## src/rtl/chip_pkg.sv

```systemverilog
// Shared CHIP tile constants, the edge-row FIFO entry and a popcount helper.
// EDGE_POPCOUNT_EN adds a per-row popcount field to the entry.
package chip_pkg;
  localparam int TILE_OUT_DIM  = 18;
  localparam int TILE_BITS     = 324;
  localparam int TILE_IN_WORDS = 80;

  typedef struct packed {
    logic [4:0]              idx;
    logic                    last;
`ifdef EDGE_POPCOUNT_EN
    logic [4:0]              pop;
`endif
    logic [TILE_OUT_DIM-1:0] data;
  } row_entry_t;

  function automatic logic [4:0] popcount(input logic [TILE_OUT_DIM-1:0] v);
    logic [4:0] n;
    n = '0;
    for (int i = 0; i < TILE_OUT_DIM; i++) n = n + 5'(v[i]);
    return n;
  endfunction
endpackage

```

## src/rtl/edge_row_fifo.sv

```systemverilog
// Synchronous row FIFO with registered full/empty/count flags.
// Entry width is generic; EDGE_POPCOUNT_EN only changes what the top stores.
module edge_row_fifo #(
  parameter int WIDTH = 8,
  parameter int DEPTH = 4
) (
  input  logic                     clk,
  input  logic                     reset,
  input  logic                     push,
  input  logic                     pop,
  input  logic [WIDTH-1:0]         wdata,
  output logic [WIDTH-1:0]         rdata,
  output logic                     full,
  output logic                     empty,
  output logic [$clog2(DEPTH):0]   count
);
  localparam int AW = $clog2(DEPTH);

  logic [WIDTH-1:0] mem [DEPTH];
  logic [AW-1:0]    wr_ptr, rd_ptr;
  logic [AW:0]      count_nx;
  logic             do_push, do_pop;

  // A full FIFO still takes a push when the head leaves in the same cycle.
  assign do_pop  = pop & ~empty;
  assign do_push = push & (~full | do_pop);

  always_comb begin
    count_nx = count;
    if (do_push && !do_pop)      count_nx = count + 1'b1;
    else if (do_pop && !do_push) count_nx = count - 1'b1;
  end

  always_ff @(posedge clk) begin
    if (reset) begin
      wr_ptr <= '0;
      rd_ptr <= '0;
      count  <= '0;
      full   <= 1'b0;
      empty  <= 1'b1;
    end else begin
      if (do_push) wr_ptr <= wr_ptr + 1'b1;
      if (do_pop)  rd_ptr <= rd_ptr + 1'b1;
      count <= count_nx;
      full  <= (count_nx == (AW+1)'(DEPTH));
      empty <= (count_nx == '0);
    end
  end

  always_ff @(posedge clk) begin
    if (!reset && do_push) mem[wr_ptr] <= wdata;
  end

  assign rdata = mem[rd_ptr];
endmodule

```

## src/rtl/edge_row_packer.sv

```systemverilog
// Packs the serial hysteresis edge stream into MSB-first rows and queues them.
// Define EDGE_POPCOUNT_EN to add the row_pop output carried with each row.
module edge_row_packer
  import chip_pkg::*;
#(
  parameter int ROW_W      = TILE_OUT_DIM,
  parameter int ROWS       = TILE_OUT_DIM,
  parameter int FIFO_DEPTH = 4
) (
  input  logic             clk,
  input  logic             reset,
  input  logic             edge_in,
  input  logic             readable,
  output logic [ROW_W-1:0] row_data,
  output logic [4:0]       row_idx,
  output logic             row_last,
  output logic             row_valid,
  input  logic             row_ready,
`ifdef EDGE_POPCOUNT_EN
  output logic [4:0]       row_pop,
`endif
  output logic             tile_done,
  output logic             overflow
);
  localparam int BW = (ROW_W > 1) ? $clog2(ROW_W) : 1;

  typedef enum logic {IDLE, COLLECT} state_t;

  state_t           state, state_nx;
  logic [BW-1:0]    bit_cnt;
  logic [4:0]       row_cnt;
  logic [ROW_W-2:0] shreg;
  logic [ROW_W-1:0] row_word;
  logic             bit_end, row_end, push, pop, drop;
  logic             fifo_full, fifo_empty;
  logic [$clog2(FIFO_DEPTH):0] fifo_count_unused;
  logic             tile_done_q, overflow_q;
  row_entry_t       wr_entry, rd_entry;

  assign bit_end  = (bit_cnt == BW'(ROW_W-1));
  assign row_end  = (row_cnt == 5'(ROWS-1));
  assign push     = readable & bit_end;
  assign row_word = {shreg, edge_in};
  assign pop      = row_valid & row_ready;
  // Upstream cannot stall: a row arriving at a full, non-draining FIFO is lost.
  assign drop     = push & fifo_full & ~pop;

  always_comb begin
    wr_entry      = '0;
    wr_entry.idx  = row_cnt;
    wr_entry.last = row_end;
    wr_entry.data = TILE_OUT_DIM'(row_word);
`ifdef EDGE_POPCOUNT_EN
    wr_entry.pop  = popcount(wr_entry.data);
`endif
  end

  always_comb begin
    state_nx = state;
    case (state)
      IDLE:    if (readable) state_nx = (push && row_end) ? IDLE : COLLECT;
      COLLECT: if (push && row_end) state_nx = IDLE;
      default: state_nx = IDLE;
    endcase
  end

  always_ff @(posedge clk) begin
    if (reset) state <= IDLE;
    else       state <= state_nx;
  end

  // Old bits fall off the top of shreg, so no clear is needed between rows.
  always_ff @(posedge clk) begin
    if (reset) begin
      bit_cnt     <= '0;
      row_cnt     <= '0;
      shreg       <= '0;
      tile_done_q <= 1'b0;
      overflow_q  <= 1'b0;
    end else begin
      tile_done_q <= push & row_end;
      if (drop) overflow_q <= 1'b1;
      if (readable) begin
        shreg   <= row_word[ROW_W-2:0];
        bit_cnt <= bit_end ? '0 : bit_cnt + 1'b1;
        if (bit_end) row_cnt <= row_end ? '0 : row_cnt + 1'b1;
      end
    end
  end

  edge_row_fifo #(
    .WIDTH ($bits(row_entry_t)),
    .DEPTH (FIFO_DEPTH)
  ) u_fifo (
    .clk   (clk),
    .reset (reset),
    .push  (push),
    .pop   (pop),
    .wdata (wr_entry),
    .rdata (rd_entry),
    .full  (fifo_full),
    .empty (fifo_empty),
    .count (fifo_count_unused)
  );

  assign row_valid = ~fifo_empty & ~reset;
  assign row_data  = row_valid ? rd_entry.data[ROW_W-1:0] : '0;
  assign row_idx   = row_valid ? rd_entry.idx : '0;
  assign row_last  = row_valid & rd_entry.last;
`ifdef EDGE_POPCOUNT_EN
  assign row_pop   = row_valid ? rd_entry.pop : '0;
`endif
  assign tile_done = tile_done_q & ~reset;
  assign overflow  = overflow_q & ~reset;
endmodule

```

## config.mk

```make
export PLATFORM = asap7
export DESIGN_NAME = edge_row_packer
export DESIGN_NICKNAME = d
export VERILOG_FILES = /design/src/rtl/chip_pkg.sv /design/src/rtl/edge_row_fifo.sv /design/src/rtl/edge_row_packer.sv
export SDC_FILE = /design/constraint.sdc
export NUM_CORES = 1
export LEC_CHECK = 0
export ABC_AREA = 1
export BUFFER_PORTS_ARGS = -buffer_cell BUFx2_ASAP7_75t_R
export CAP_MARGIN = 20
export CELL_PAD_IN_SITES_DETAIL_PLACEMENT = 2
export CELL_PAD_IN_SITES_GLOBAL_PLACEMENT = 2
export CORE_ASPECT_RATIO = 0.5
export CORE_UTILIZATION = 45
export CORNER = BC
export DETAILED_ROUTE_END_ITERATION = 7
export HOLD_SLACK_MARGIN = 3.0
export PLACE_DENSITY = 0.88
export SLEW_MARGIN = 20
export SYNTH_ARGS = -nofsm -noshare
export SYNTH_HDL_FRONTEND = slang
export SYNTH_SLANG_ARGS = --single-unit
```

## constraint.sdc

```tcl
# times in ps, capacitances in fF
create_clock -name clk -period 350 [get_ports clk]
set_clock_uncertainty 20 [all_clocks]
set_input_delay 17.5 -clock clk [delete_from_list [all_inputs] [get_ports clk]]
set_output_delay 17.5 -clock clk [all_outputs]
set_load 1 [all_outputs]
```

* After elaboration in Yosys (flattened, before gate mapping) *
Memory sizes are Yosys's and may differ from the RTL's. A register that Yosys moved wholly into a read port is not among the register bits.
Index checks and enable logic that the tools add are counted.

cells by class
  $add $sub $neg = 6
  reduce and logical (&&, ||, !) cells = 8
  multiplexer cells = 10
  eq/ne operators = 3
  bitwise operators = 16

operator list
  kind                                              count
  two-way mux 18 bit                                1
  two-way mux 5 bit                                 3
  AND 1 bit                                         11
  adder 5 x 1 -> 5 bit, second input constant       2
  == test 5 bit, second input constant              2
  two-way mux 3 bit                                 2
  adder 2 x 1 -> 2 bit, second input constant       2
  two-way mux 2 bit                                 2
  inverter 1 bit                                    4
  adder 3 x 1 -> 3 bit, second input constant       1
  == test 3 bit, second input constant              1
  logical AND 1 bit                                 3
  logical NOT 1 bit                                 3
  logical NOT 3 bit                                 1
  subtractor 3 x 1 -> 3 bit, second input constant  1
  two-way mux 1 bit                                 2
  AND reduction 2 bit                               1
  bitwise OR 1 bit                                  1

storage, ports and cells
  logic and storage cells = 54
  memories kept = 1
  memory bits (writable) = 96
  register bits after elaboration = 38

memories
  memory      words  bits a word  read ports  clocked after Yosys merged registers in  write ports  RTL line             text
  u_fifo.mem  4      24           1           1                                        1            edge_row_fifo.sv:19  logic [WIDTH-1:0] mem [DEPTH];

* Longest topological paths before layout *
Gate-level depths: netlist of run 1.

  word-level depth = 11
  depth in mapped cells = 10
  mapped depth without buffers = 9

* Cells and area by module *
From an unflattened synthesis of run 1, not the netlist that was laid out.

second synthesis, totals
  cells, all modules = 745
  area, all modules = 94.741 µm²

modules (own cells, without submodules)
  module           instances  cells an instance  area each (µm²)
  edge_row_fifo    1          565                72.317
  edge_row_packer  1          180                22.424

* Worst setup path after synthesis of run 1 *
OpenSTA, ideal clock, no wires.

  kind = register to register
  start point = register bit_cnt[4]
  end point = memory u_fifo.mem[1][18] (netlist bit)
  setup slack = 120.3 ps
  stages on the path, launching flop included = 11
  library setup time = 15.1 ps
  arrival = 194.7 ps
  clock period less this slack = 229.7 ps
  cells stage by stage = DFFHQNx1 -> INVx1 -> NAND2x1 -> NOR2x1 -> NAND2x2 -> NOR2x2 -> AND2x4 -> NAND2x2 -> BUFx6f -> BUFx6f -> OA21x2

on the way
  word-level cells in the longest chain between the ends = 6

ends and longest elaborated chain
  element                                  RTL line               text
  start: declaration                       edge_row_packer.sv:30  logic [BW-1:0] bit_cnt;
  start signal: assignment                 edge_row_packer.sv:85  bit_cnt <= bit_end ? '0 : bit_cnt + 1'b1;
  == test 5 bit                            edge_row_packer.sv:40  assign bit_end = (bit_cnt == BW'(ROW_W-1));
  AND 1 bit                                edge_row_packer.sv:42  assign push = readable & bit_end;
  AND 1 bit                                edge_row_fifo.sv:26    assign do_push = push & (~full | do_pop);
  logical AND 1 bit                        edge_row_fifo.sv:51    if (!reset && do_push) mem[wr_ptr] <= wdata;
  two-way mux 1 bit                        edge_row_fifo.sv:51
  two-way mux 1 bit (implied by the code)  edge_row_fifo.sv:51
  end: declaration                         edge_row_fifo.sv:19

No other way between the ends.

* Final worst setup path of run 1 *
  start point = register bit_cnt[1]
  end point = memory u_fifo.mem[1][22] (netlist bit)

The elaborated chain is that of the path after synthesis.

==> summary.txt, run 1 <==
clock root buffer: BUFx4
PnR worst setup slack: 39.3 ps
arrival time worst endpoint: 344 ps
CP Data Required Time: 383 ps
port bufs: 31
final hold viol count: 0
RSZ-0062 raised after global routing: false
Diodes inserted: 0
sequential-to-total area share from yosys stat: 0.440
WL/cell: 2.47 um
RePlAce Congestion: 0.558
core box area: 194 um2
total gr overflow: 0
final slew viol count: 0
VDD IR max: 0.00479 V
share of cells above drive strength 1: 0.315
Worst Tran Pin Value: 154 ps
setup TNS: 0 ps
Worst-Skew Late Latency: 63 ps
largest family of logic cells by synthesized area: compound AO/OA/AOI/OAI gates
vias in the first global route: 6,135
switch share: 0.229
TritonCTS clock tree: built
clock power share: 0.531
io pins: 32
syn avg cell area: 0.133 um2
DIE WIDTH: 22.0 um
Vias: 6,040
clock sink total: 136
Cell Int Power: 1.07 mW
detailed-router iteration count before antenna repair: 3
cell area after synthesis: 90.1 um2
Resized cells post-CTS: 0
flops & latches, synth: 136
crit share post-route: 0.888
CP startpoint kind: flop
via/cell ratio: 7.52
first-pass GRT wire length: 3170 um
Routed WL: 1980 um
max_slew headroom: 0.520
unique cell type count in the Yosys netlist: 26
Psw: 318 uW
DRT iter0 DRCs: 142
Ys Warns: 1
critical path type: reg2reg
Final Setup Violations: 0
DP Wirelength: 1170 um
Net Count, Synth: 684
CTS H-tree lvls: 4
Logic pwr share: 0.035
simple-gate portion of the synthesized area: 0.148
total of max-cap violations: 0
largest net degree at the start of global routing: 49
Design Power: 1.39 mW
CTS buffer count: 17
hold crit path type: in2reg
f_max: 3220 MHz
post-synthesis compound-gate area fraction: 0.330
clock period minus worst slack: 311 ps
outcome: complete, no violations
num rows: 36
Mapped Cells: 679
Leakage Power: 70.5 nW
area share of fa/ha/maj cells after synthesis: 0
post-synthesis xor/xnor area fraction: 0.00712
Bufs on Longest Clock Path: 2
Place WS: 52.5 ps
number of nets in the layout: 723
Layout area overhead: 10.9%
commonest cells after routing, fill and taps aside: DFFHQNx1, AO21x1, OA21x2
Chip Height: 12.0 um
DRC: 0
PD cells: 13,900 mW/mm2
critical-path maximum fanout: 28
Clk pin slew, worst setup/hold paths: 13 ps
die footprint: 264 um2
Worst setup EP type: flop
most common cell after layout, fill and taps aside: DFFHQNx1
Global Route Usage Sum: 0.0938
initial core utilization: 0.464
Antenna Nets Post-Route: 0
Flop pwr share: 0.434
Post-CTS Setup Inserts: 0
## cell families (layout without fill, tap and decap cells)
| group | after synthesis | count (layout) |
|---|---|---|
| AO/OA/AOI/OAI | 301 | 301 |
| AND/OR/NAND/NOR | 141 | 141 |
| flip-flops | 136 | 136 |
| buffers and inverters | 97 | 149 |
| XOR/XNOR | 4 | 4 |
## metrics by stage
stage / area [um2] / instances / hold slack, ps / util
after floorplan: 90.1 / 679 / -1.19 / -
after global placement: 91.7 / 750 / 14.3 / 0.472
after detailed placement: 91.7 / 750 / 14.8 / 0.472
after CTS: 100 / 803 / 4.78 / 0.515
after global routing: 100 / 803 / 9.57 / 0.515
final: 100 / 803 / 10.6 / 0.515
## metal layers
metal  vias to the layer above  routed length (um)  GRT usage
M3                         208                 979      0.190
M7                           -                   0          0
M5                           0                  36     0.0197
M6                           0                   0          0
M1                        2355                   -          -
M2                        3438                 850      0.220
M4                          39                 116     0.0269
## critical path, cell delays in order, from the launching register on
cell,delay [ps]
DFFHQNx1,48
NAND2x1,22
NOR2x1,16
NAND2x2,28
NOR2x2,21
AND2x4,33
NAND2x2,40
BUFx6f,27
OA21x2,22
## layout make-up
type                       count  area (um2)
clock inverter                10        1.50
multi-input combinational    446        43.8
inverter                      51        2.32
timing repair buffer          66        5.37
tap                           72        2.10
fill                        1249        94.2
sequential                   136        39.7
clock buffer                  22        5.23
## registers in the layout (all words and copies together) (netlist names), named ones only
signal and flops:
u_fifo.mem 96, shreg 17, bit_cnt 5, row_cnt 5
u_fifo.count 3, u_fifo.rd_ptr 2, u_fifo.wr_ptr 2, overflow_q 1
tile_done_q 1, u_fifo.empty 1, u_fifo.full 1
## repair_timing
action	4_1_cts	5_1_grt
endpoints found under the hold margin	41	0
endpoints found under the setup margin	0	0
hold buffers	21	0
## path summary, 6_finish.rpt
path / slack [ps] / end / start / cells after the start
worst max-delay path: 39 / u_fifo.mem[1][22]$_DFFE_PP_ / bit_cnt[1]$_SDFFE_PP0P_ / 8
worst min-delay path: 11 / flop / row_ready / 7
worst max register to register: 39 / u_fifo.mem[1][22]$_DFFE_PP_ / bit_cnt[1]$_SDFFE_PP0P_ / 8
worst min register to register: 12 / u_fifo.mem[3][4]$_DFFE_PP_ / shreg[3]$_SDFFE_PP0P_ / 1
## power groups by stage
stage | Clock [mW] | Combinational, mW | Sequential (mW)
CTS | 0.742 | 0.0489 | 0.604
global placement | 0 | 0.0432 | 0.623
floorplan | 0 | 0.0390 | 0.622
global route | 0.759 | 0.0515 | 0.603
finish | 0.738 | 0.0490 | 0.603
detailed placement | 0 | 0.0436 | 0.623
## cell usage after synthesis (all sizes together)
| cell type | n | area, um2 |
|---|---|---|
| OA21 | 110 | 11.2 |
| NAND2 | 94 | 8.51 |
| INV | 51 | 2.32 |
| BUF | 46 | 4.39 |
| NAND3 | 2 | 0.321 |
| OAI21 | 30 | 3.50 |
| OR4 | 1 | 0.102 |
| OR2 | 1 | 0.0875 |
| AND4 | 1 | 0.102 |
| AOI21 | 33 | 3.85 |
| OR5 | 1 | 0.117 |
| OR3 | 1 | 0.0875 |
| NOR2 | 19 | 1.78 |
| AND3 | 10 | 0.875 |
| AND2 | 6 | 0.583 |
| XOR2 | 4 | 0.642 |
| NOR3 | 5 | 0.802 |
| DFFHQN | 136 | 39.7 |
| AO21 | 128 | 11.2 |
No activity file was read; power rests on OpenSTA's default activity.
==> inputs of run 2 (changes only) <==
--- a/config.mk
+++ b/config.mk
@@ -8,14 +8,13 @@
 export ABC_AREA = 1
 export BUFFER_PORTS_ARGS = -buffer_cell BUFx2_ASAP7_75t_R
 export CAP_MARGIN = 20
-export CELL_PAD_IN_SITES_DETAIL_PLACEMENT = 2
-export CELL_PAD_IN_SITES_GLOBAL_PLACEMENT = 2
-export CORE_ASPECT_RATIO = 0.5
-export CORE_UTILIZATION = 45
+export CELL_PAD_IN_SITES_DETAIL_PLACEMENT = 0
+export CELL_PAD_IN_SITES_GLOBAL_PLACEMENT = 1
+export CORE_UTILIZATION = 48
 export CORNER = BC
 export DETAILED_ROUTE_END_ITERATION = 7
 export HOLD_SLACK_MARGIN = 3.0
-export PLACE_DENSITY = 0.88
+export PLACE_DENSITY = 0.8
 export SLEW_MARGIN = 20
 export SYNTH_ARGS = -nofsm -noshare
 export SYNTH_HDL_FRONTEND = slang
==> run 2 against run 1 <==
  * Combinational power is 3% lower
  * Total power is 0.16% higher
  * Global-route usage is 1.1 points lower
  * Critical endpoint is now u_fifo.mem[3][0]$_DFFE_PP_
  * Largest cell class unchanged
==> summary.txt, run 2 (synthesis gave the netlist of run 1 again) <==
TritonCTS clock tree: built (unchanged)
Layout area overhead: 11.1% (was 10.9%)
RePlAce Congestion: 0.540 (was 0.558)
Worst Tran Pin Value: 150 ps (was 154 ps)
core box area: 184 um2 (was 194 um2)
DRT iter0 DRCs: 76 (was 142)
PD cells: 13,900 mW/mm2 (about the same)
Final Setup Violations: 0 (unchanged)
f_max: 3390 MHz (was 3220 MHz)
Biggest register: u_fifo.mem (unchanged)
initial core utilization: 0.489 (was 0.464)
clock sink total: 136 (unchanged)
CP delay by family, top: simple AND/OR/NAND/NOR gates (unchanged)
clock root buffer: BUFx4 (unchanged)
critical-path maximum fanout: 28 (unchanged)
hold crit path type: in2reg (unchanged)
clock period minus worst slack: 295 ps (was 311 ps)
CTS buffer count: 17 (unchanged)
DIE WIDTH: 15.7 um (was 22.0 um)
total of max-cap violations: 0 (unchanged)
io pins: 32 (unchanged)
CP Data Required Time: 385 ps (was 383 ps)
switch share: 0.200 (was 0.229)
commonest cells after routing, fill and taps aside: DFFHQNx1, AO21x1, OA21x2 (unchanged)
RSZ-0062 raised after global routing: false (unchanged)
Flop pwr share: 0.434 (about the same)
largest net degree at the start of global routing: 49 (unchanged)
Leakage Power: 69.9 nW (was 70.5 nW)
Logic pwr share: 0.034 (was 0.035)
arrival time worst endpoint: 330 ps (was 344 ps)
fillcell total: 932 (was 1,249)
hold path cells: 7 (unchanged)
Cell Int Power: 1.11 mW (was 1.07 mW)
Worst-Skew Late Latency: 61 ps (was 63 ps)
M3 Wirelength: 800 um (was 979 um)
Chip Height: 15.7 um (was 12.0 um)
Antenna Nets Post-Route: 0 (unchanged)
share of cells above drive strength 1: 0.314 (was 0.315)
Worst Hold End: bit_cnt[0]$_SDFFE_PP0P_
total gr overflow: 0 (unchanged)
Reg-to-Reg Start: bit_cnt[1]$_SDFFE_PP0P_ (unchanged)
final instance area: 100 um2 (about the same)
max_slew headroom: 0.530 (was 0.520)
setup TNS: 0 ps (unchanged)
CP peak stage delay: 47 ps (was 48 ps)
Hold Path Origin: readable (was row_ready)
most common cell after layout, fill and taps aside: DFFHQNx1 (unchanged)
clock power share: 0.532 (was 0.531)
Buf/Inv on CP: 2 (was 1)
CTS H-tree lvls: 4 (unchanged)
M2 WL: 663 um (was 850 um)
DP Wirelength: 1020 um (was 1170 um)
most frequent CP cell: NAND2x1 (was NAND2x2)
DP Area: 92.3 um2 (was 91.7 um2)
cells along the critical path: NAND2x1, NOR2x1, NAND2x2, NOR2x2, AND2x4, NAND2x1, BUFx6f, OAI21x1, BUFx2 (was NAND2x1, NOR2x1, NAND2x2, NOR2x2, AND2x4, NAND2x2, BUFx6f, OA21x2)
number of nets in the layout: 722 (was 723)
Levels on crit path: 9 (was 8)
first-pass GRT wire length: 2640 um (was 3170 um)
VDD IR max: 0.00459 V (was 0.00479 V)
Psw: 278 uW (was 318 uW)
Post-CTS Setup Inserts: 0 (unchanged)
R2R cell count: 9 (was 8)
num rows: 50 (was 36)
Bufs on Longest Clock Path: 2 (unchanged)
CP startpoint kind: flop (unchanged)
max FFs per register: 96 (unchanged)
outcome: complete, no violations (unchanged)
via/cell ratio: 7.04 (was 7.52)
Worst setup EP type: flop (unchanged)
Global Route Usage Sum: 0.0830 (was 0.0938)
final hold viol count: 0 (unchanged)
Diodes inserted: 0 (unchanged)
reg2reg end: u_fifo.mem[3][0]$_DFFE_PP_ (was u_fifo.mem[1][22]$_DFFE_PP_)
WL/cell: 1.95 um (was 2.47 um)
detailed-router iteration count before antenna repair: 3 (unchanged)
DRC: 0 (unchanged)
Vias: 5,841 (was 6,040)
master of the slowest instance on the critical path: DFFHQNx1 (unchanged)
M4 routed WL: 119 um (was 116 um)
Resized cells post-CTS: 0 (unchanged)
final slew viol count: 0 (unchanged)
die footprint: 247 um2 (was 264 um2)
vias in the first global route: 5,590 (was 6,135)
Clk pin slew, worst setup/hold paths: 11 ps (was 13 ps)
biggest regs: u_fifo.mem: 96 flops, shreg: 17 flops (unchanged)
crit path launch: bit_cnt[1]$_SDFFE_PP0P_ (unchanged)
crit share post-route: 0.842 (was 0.888)
Worst R2R Setup Slack: 55 ps (was 39 ps)
critical path type: reg2reg (unchanged)
port bufs: 31 (unchanged)
Routed WL: 1620 um (was 1980 um)
fin util: 0.543 (was 0.515)
run 2: how the worst max path moves through the flow:
stage	endpoint	slack (ps)
after floorplan	u_fifo.mem[1][18]$_DFFE_PP_	120
after global placement	u_fifo.mem[1][7]$_DFFE_PP_	69
after detailed placement	u_fifo.mem[1][7]$_DFFE_PP_	63
after CTS	u_fifo.mem[3][0]$_DFFE_PP_	57
after global routing	u_fifo.mem[3][0]$_DFFE_PP_	46
final	u_fifo.mem[3][0]$_DFFE_PP_	55
run 2: power groups by stage:
stage / clock network (mW) / registers (mW) / logic, mW
6_report: 0.741 / 0.604 / 0.0473
5_1_grt: 0.767 / 0.604 / 0.0497
4_1_cts: 0.746 / 0.604 / 0.0474
3_5_place_dp: 0 / 0.623 / 0.0433
3_3_place_gp: 0 / 0.623 / 0.0430
2_1_floorplan: 0 / 0.622 / 0.0390
run 2: repair_timing:
action | CTS | global route
endpoints found under the hold margin | 44 | 0
endpoints found under the setup margin | 0 | 0
hold buffers | 20 | 0
run 2: layer usage:
layer	up-vias	part of all wire	track usage
M6	0	0	0
M2	3201	0.41	0.184
M1	2353	-	-
M3	247	0.49	0.170
M5	0	0.023	0.0243
M7	-	0	0
M4	40	0.073	0.0242
run 2: worst reg2reg max path: stages, from the launching register on:
cell      delay, ps
DFFHQNx1         47
NAND2x1          22
NOR2x1           15
NAND2x2          27
NOR2x2           23
AND2x4           36
NAND2x1          42
BUFx6f           30
OAI21x1          12
BUFx2            14
run 2: area by class of cell:
class / instances / area, um2 / area share
clock inverters: 5 / 0.394 / 0.00393
well taps: 100 / 2.92 / 0.0291
flip-flops and latches: 136 / 39.7 / 0.396
repair buffers: 65 / 5.06 / 0.0505
clock buffers: 27 / 6.05 / 0.0604
multi-input cells: 446 / 43.8 / 0.437
inverters: 51 / 2.32 / 0.0231
run 2: through the flow:
step           hold WS, ps  cells  power (mW)  setup WS [ps]
6_report              7.78    830        1.39           55.1
5_1_grt               5.60    830        1.42           46.2
4_1_cts               5.61    830        1.40           56.5
3_5_place_dp          14.7    778       0.666           62.5
3_3_place_gp          14.2    778       0.666           69.0
2_1_floorplan        -1.19    679       0.661            120
==> inputs of run 3 (changes only) <==
==> constraint.sdc (replaced) <==
# times in ps, capacitances in fF
create_clock -name clk -period 305 [get_ports clk]
set_clock_uncertainty 20 [all_clocks]
set_input_delay 15.25 -clock clk [delete_from_list [all_inputs] [get_ports clk]]
set_output_delay 15.25 -clock clk [all_outputs]
set_load 1 [all_outputs]
==> run 3 against run 2 <==
  * Combinational power up 17%
  * Global-route usage up 0.19 points
  * Hold slack worse by 2.8 ps
  * Die area unchanged
  * Critical path depth down 3
  * Core utilization down 0.21 points
  * Register-to-register slack worse by 31 ps
  * Flip-flop and latch count unchanged
  * Wire length up 2.8%
  * Sequential power up 15%
  * Clock-buffer cell count down 4
  * Critical path type is now reg2out
  * Critical endpoint is now row_idx[4]
==> summary.txt, run 3 (synthesis gave the netlist of run 1 again) <==
Vias: 5,943 (was 5,841)
RePlAce Congestion: 0.551 (was 0.540)
num rows: 50 (unchanged)
RSZ-0062 raised after global routing: false (unchanged)
Routed WL: 1670 um (was 1620 um)
Clk pin slew, worst setup/hold paths: 14 ps (was 11 ps)
initial core utilization: 0.489 (unchanged)
DRT iter0 DRCs: 139 (was 76)
DP Area: 93.0 um2 (was 92.3 um2)
DRC: 0 (unchanged)
f_max: 3550 MHz
Antenna Nets Post-Route: 0 (unchanged)
number of nets in the layout: 727 (was 722)
detailed-router iteration count before antenna repair: 3 (unchanged)
DP Wirelength: 1060 um (was 1020 um)
critical-path maximum fanout: 18 (was 28)
port bufs: 31 (unchanged)
Final Setup Violations: 0 (unchanged)
CTS buffer count: 17 (unchanged)
M2 WL: 681 um (was 663 um)
die footprint: 247 um2 (unchanged)
final instance area: 99.8 um2 (was 100 um2)
WL/cell: 2.00 um (was 1.95 um)
max_slew headroom: 0.531 (was 0.530)
Post-CTS Setup Inserts: 0 (unchanged)
Diodes inserted: 0 (unchanged)
Bufs on Longest Clock Path: 2 (unchanged)
share of cells above drive strength 1: 0.318 (was 0.314)
hold crit path type: in2reg (unchanged)
first-pass GRT wire length: 2690 um (was 2640 um)
vias in the first global route: 5,547 (was 5,590)
arrival time worst endpoint: 247 ps (was 330 ps)
CP Data Required Time: 270 ps (was 385 ps)
Final Hold Slack: 4.94 ps (was 7.78 ps)
crit share post-route: 0.925
CP peak stage delay: 41 ps (was 47 ps)
Chip Height: 15.7 um (unchanged)
core box area: 184 um2 (unchanged)
max FFs per register: 96 (unchanged)
fin util: 0.541 (was 0.543)
VDD IR max: 0.00476 V (was 0.00459 V)
cells along the critical path: INVx1, BUFx6f, AO21x1, AO21x1, AOI21x1, BUFx2 (was NAND2x1, NOR2x1, NAND2x2, NOR2x2, AND2x4, NAND2x1, BUFx6f, OAI21x1, BUFx2)
final hold viol count: 0 (unchanged)
most frequent CP cell: AO21x1 (was NAND2x1)
PD cells: 14,700 mW/mm2 (was 13,900 mW/mm2)
CTS H-tree lvls: 4 (unchanged)
critical path type: reg2out (was reg2reg)
Worst Tran Pin Value: 150 ps (about the same)
largest net degree at the start of global routing: 49 (unchanged)
biggest regs: u_fifo.mem: 96 flops, shreg: 17 flops (unchanged)
CP startpoint kind: flop (unchanged)
Layout area overhead: 10.7% (was 11.1%)
Worst-Skew Late Latency: 62 ps (was 61 ps)
TritonCTS clock tree: built (unchanged)
master of the slowest instance on the critical path: INVx1 (was DFFHQNx1)
fillcell total: 951 (was 932)
final slew viol count: 0 (unchanged)
Biggest register: u_fifo.mem (unchanged)
hold-fix buffers at CTS: 21 (was 20)
clock sink total: 136 (unchanged)
Worst setup EP type: output pin (was flop)
M3 Wirelength: 851 um (was 800 um)
M4 routed WL: 103 um (was 119 um)
commonest cells after routing, fill and taps aside: DFFHQNx1, AO21x1, OA21x2 (unchanged)
Global Route Usage Sum: 0.0848 (was 0.0830)
Resized cells post-CTS: 0 (unchanged)
io pins: 32 (unchanged)
outcome: complete, no violations (unchanged)
setup TNS: 0 ps (unchanged)
most common cell after layout, fill and taps aside: DFFHQNx1 (unchanged)
total gr overflow: 0 (unchanged)
clock period minus worst slack: 282 ps
clock root buffer: BUFx4 (unchanged)
DIE WIDTH: 15.7 um (unchanged)
via/cell ratio: 7.12 (was 7.04)
Leakage Power: 70.1 nW (was 69.9 nW)
total of max-cap violations: 0 (unchanged)
[run 3: changes by cell type in the layout (fill, tap and decap cells not counted)]
cell | before | now
BUFx6f | 2 | 8
INVx3 | 4 | 7
BUFx4f | 4 | 2
INVx5 | 1 | 2
BUFx24 | 4 | 1
BUFx3 | 12 | 10
BUFx2 | 51 | 53
[run 3: worst paths after layout]
kind	end	slack, ps	startpoint	cells after the start
setup / recovery	row_idx[4]	23	flop	6
hold reg to reg	u_fifo.mem[3][12]$_DFFE_PP_	11	shreg[11]$_SDFFE_PP0P_	1
hold / removal	flop	5	row_ready	7
setup reg to reg	u_fifo.mem[1][18]$_DFFE_PP_	25	bit_cnt[4]$_SDFFE_PP0P_	9
[run 3: metal layers]
layer  part of all wire  vias up  global-route usage
M6                    0        0                   0
M2                 0.41     3319               0.194
M4                0.062       40              0.0213
M1                    -     2363                   -
M7                    0        -                   0
M3                 0.51      221               0.174
M5                0.018        0              0.0212
[run 3: area by class of cell]
cell class	instances	area, um2	share of cell area
well taps	100	2.92	0.0292
inverters	51	2.32	0.0232
flip-flops and latches	136	39.7	0.397
repair buffers	70	5.83	0.0584
clock inverters	9	0.714	0.00716
multi-input cells	446	43.8	0.439
clock buffers	23	4.58	0.0459
[run 3: metrics by stage]
step / worst slack [ps] / total power, mW / instances
2_1_floorplan: 75.3 / 0.759 / 679
3_3_place_gp: 34.8 / 0.764 / 782
3_5_place_dp: 32.8 / 0.765 / 782
4_1_cts: 23.8 / 1.47 / 835
5_1_grt: 13.4 / 1.49 / 835
6_report: 23.0 / 1.47 / 835
[run 3: power breakdown]
part	switching, mW	leakage, nW	internal [mW]
sequential	0.00775	18.4	0.685
clock	0.285	4.84	0.432
combinational	0.0278	46.8	0.0276
total	0.321	70.1	1.14
[run 3: worst max-delay path: cells and delay by family, from the launching register on]
family                 cells  cell delay (ps)
AOI/OAI and AO/OA          3               46
DFF                        1               41
buffers and inverters      3               92
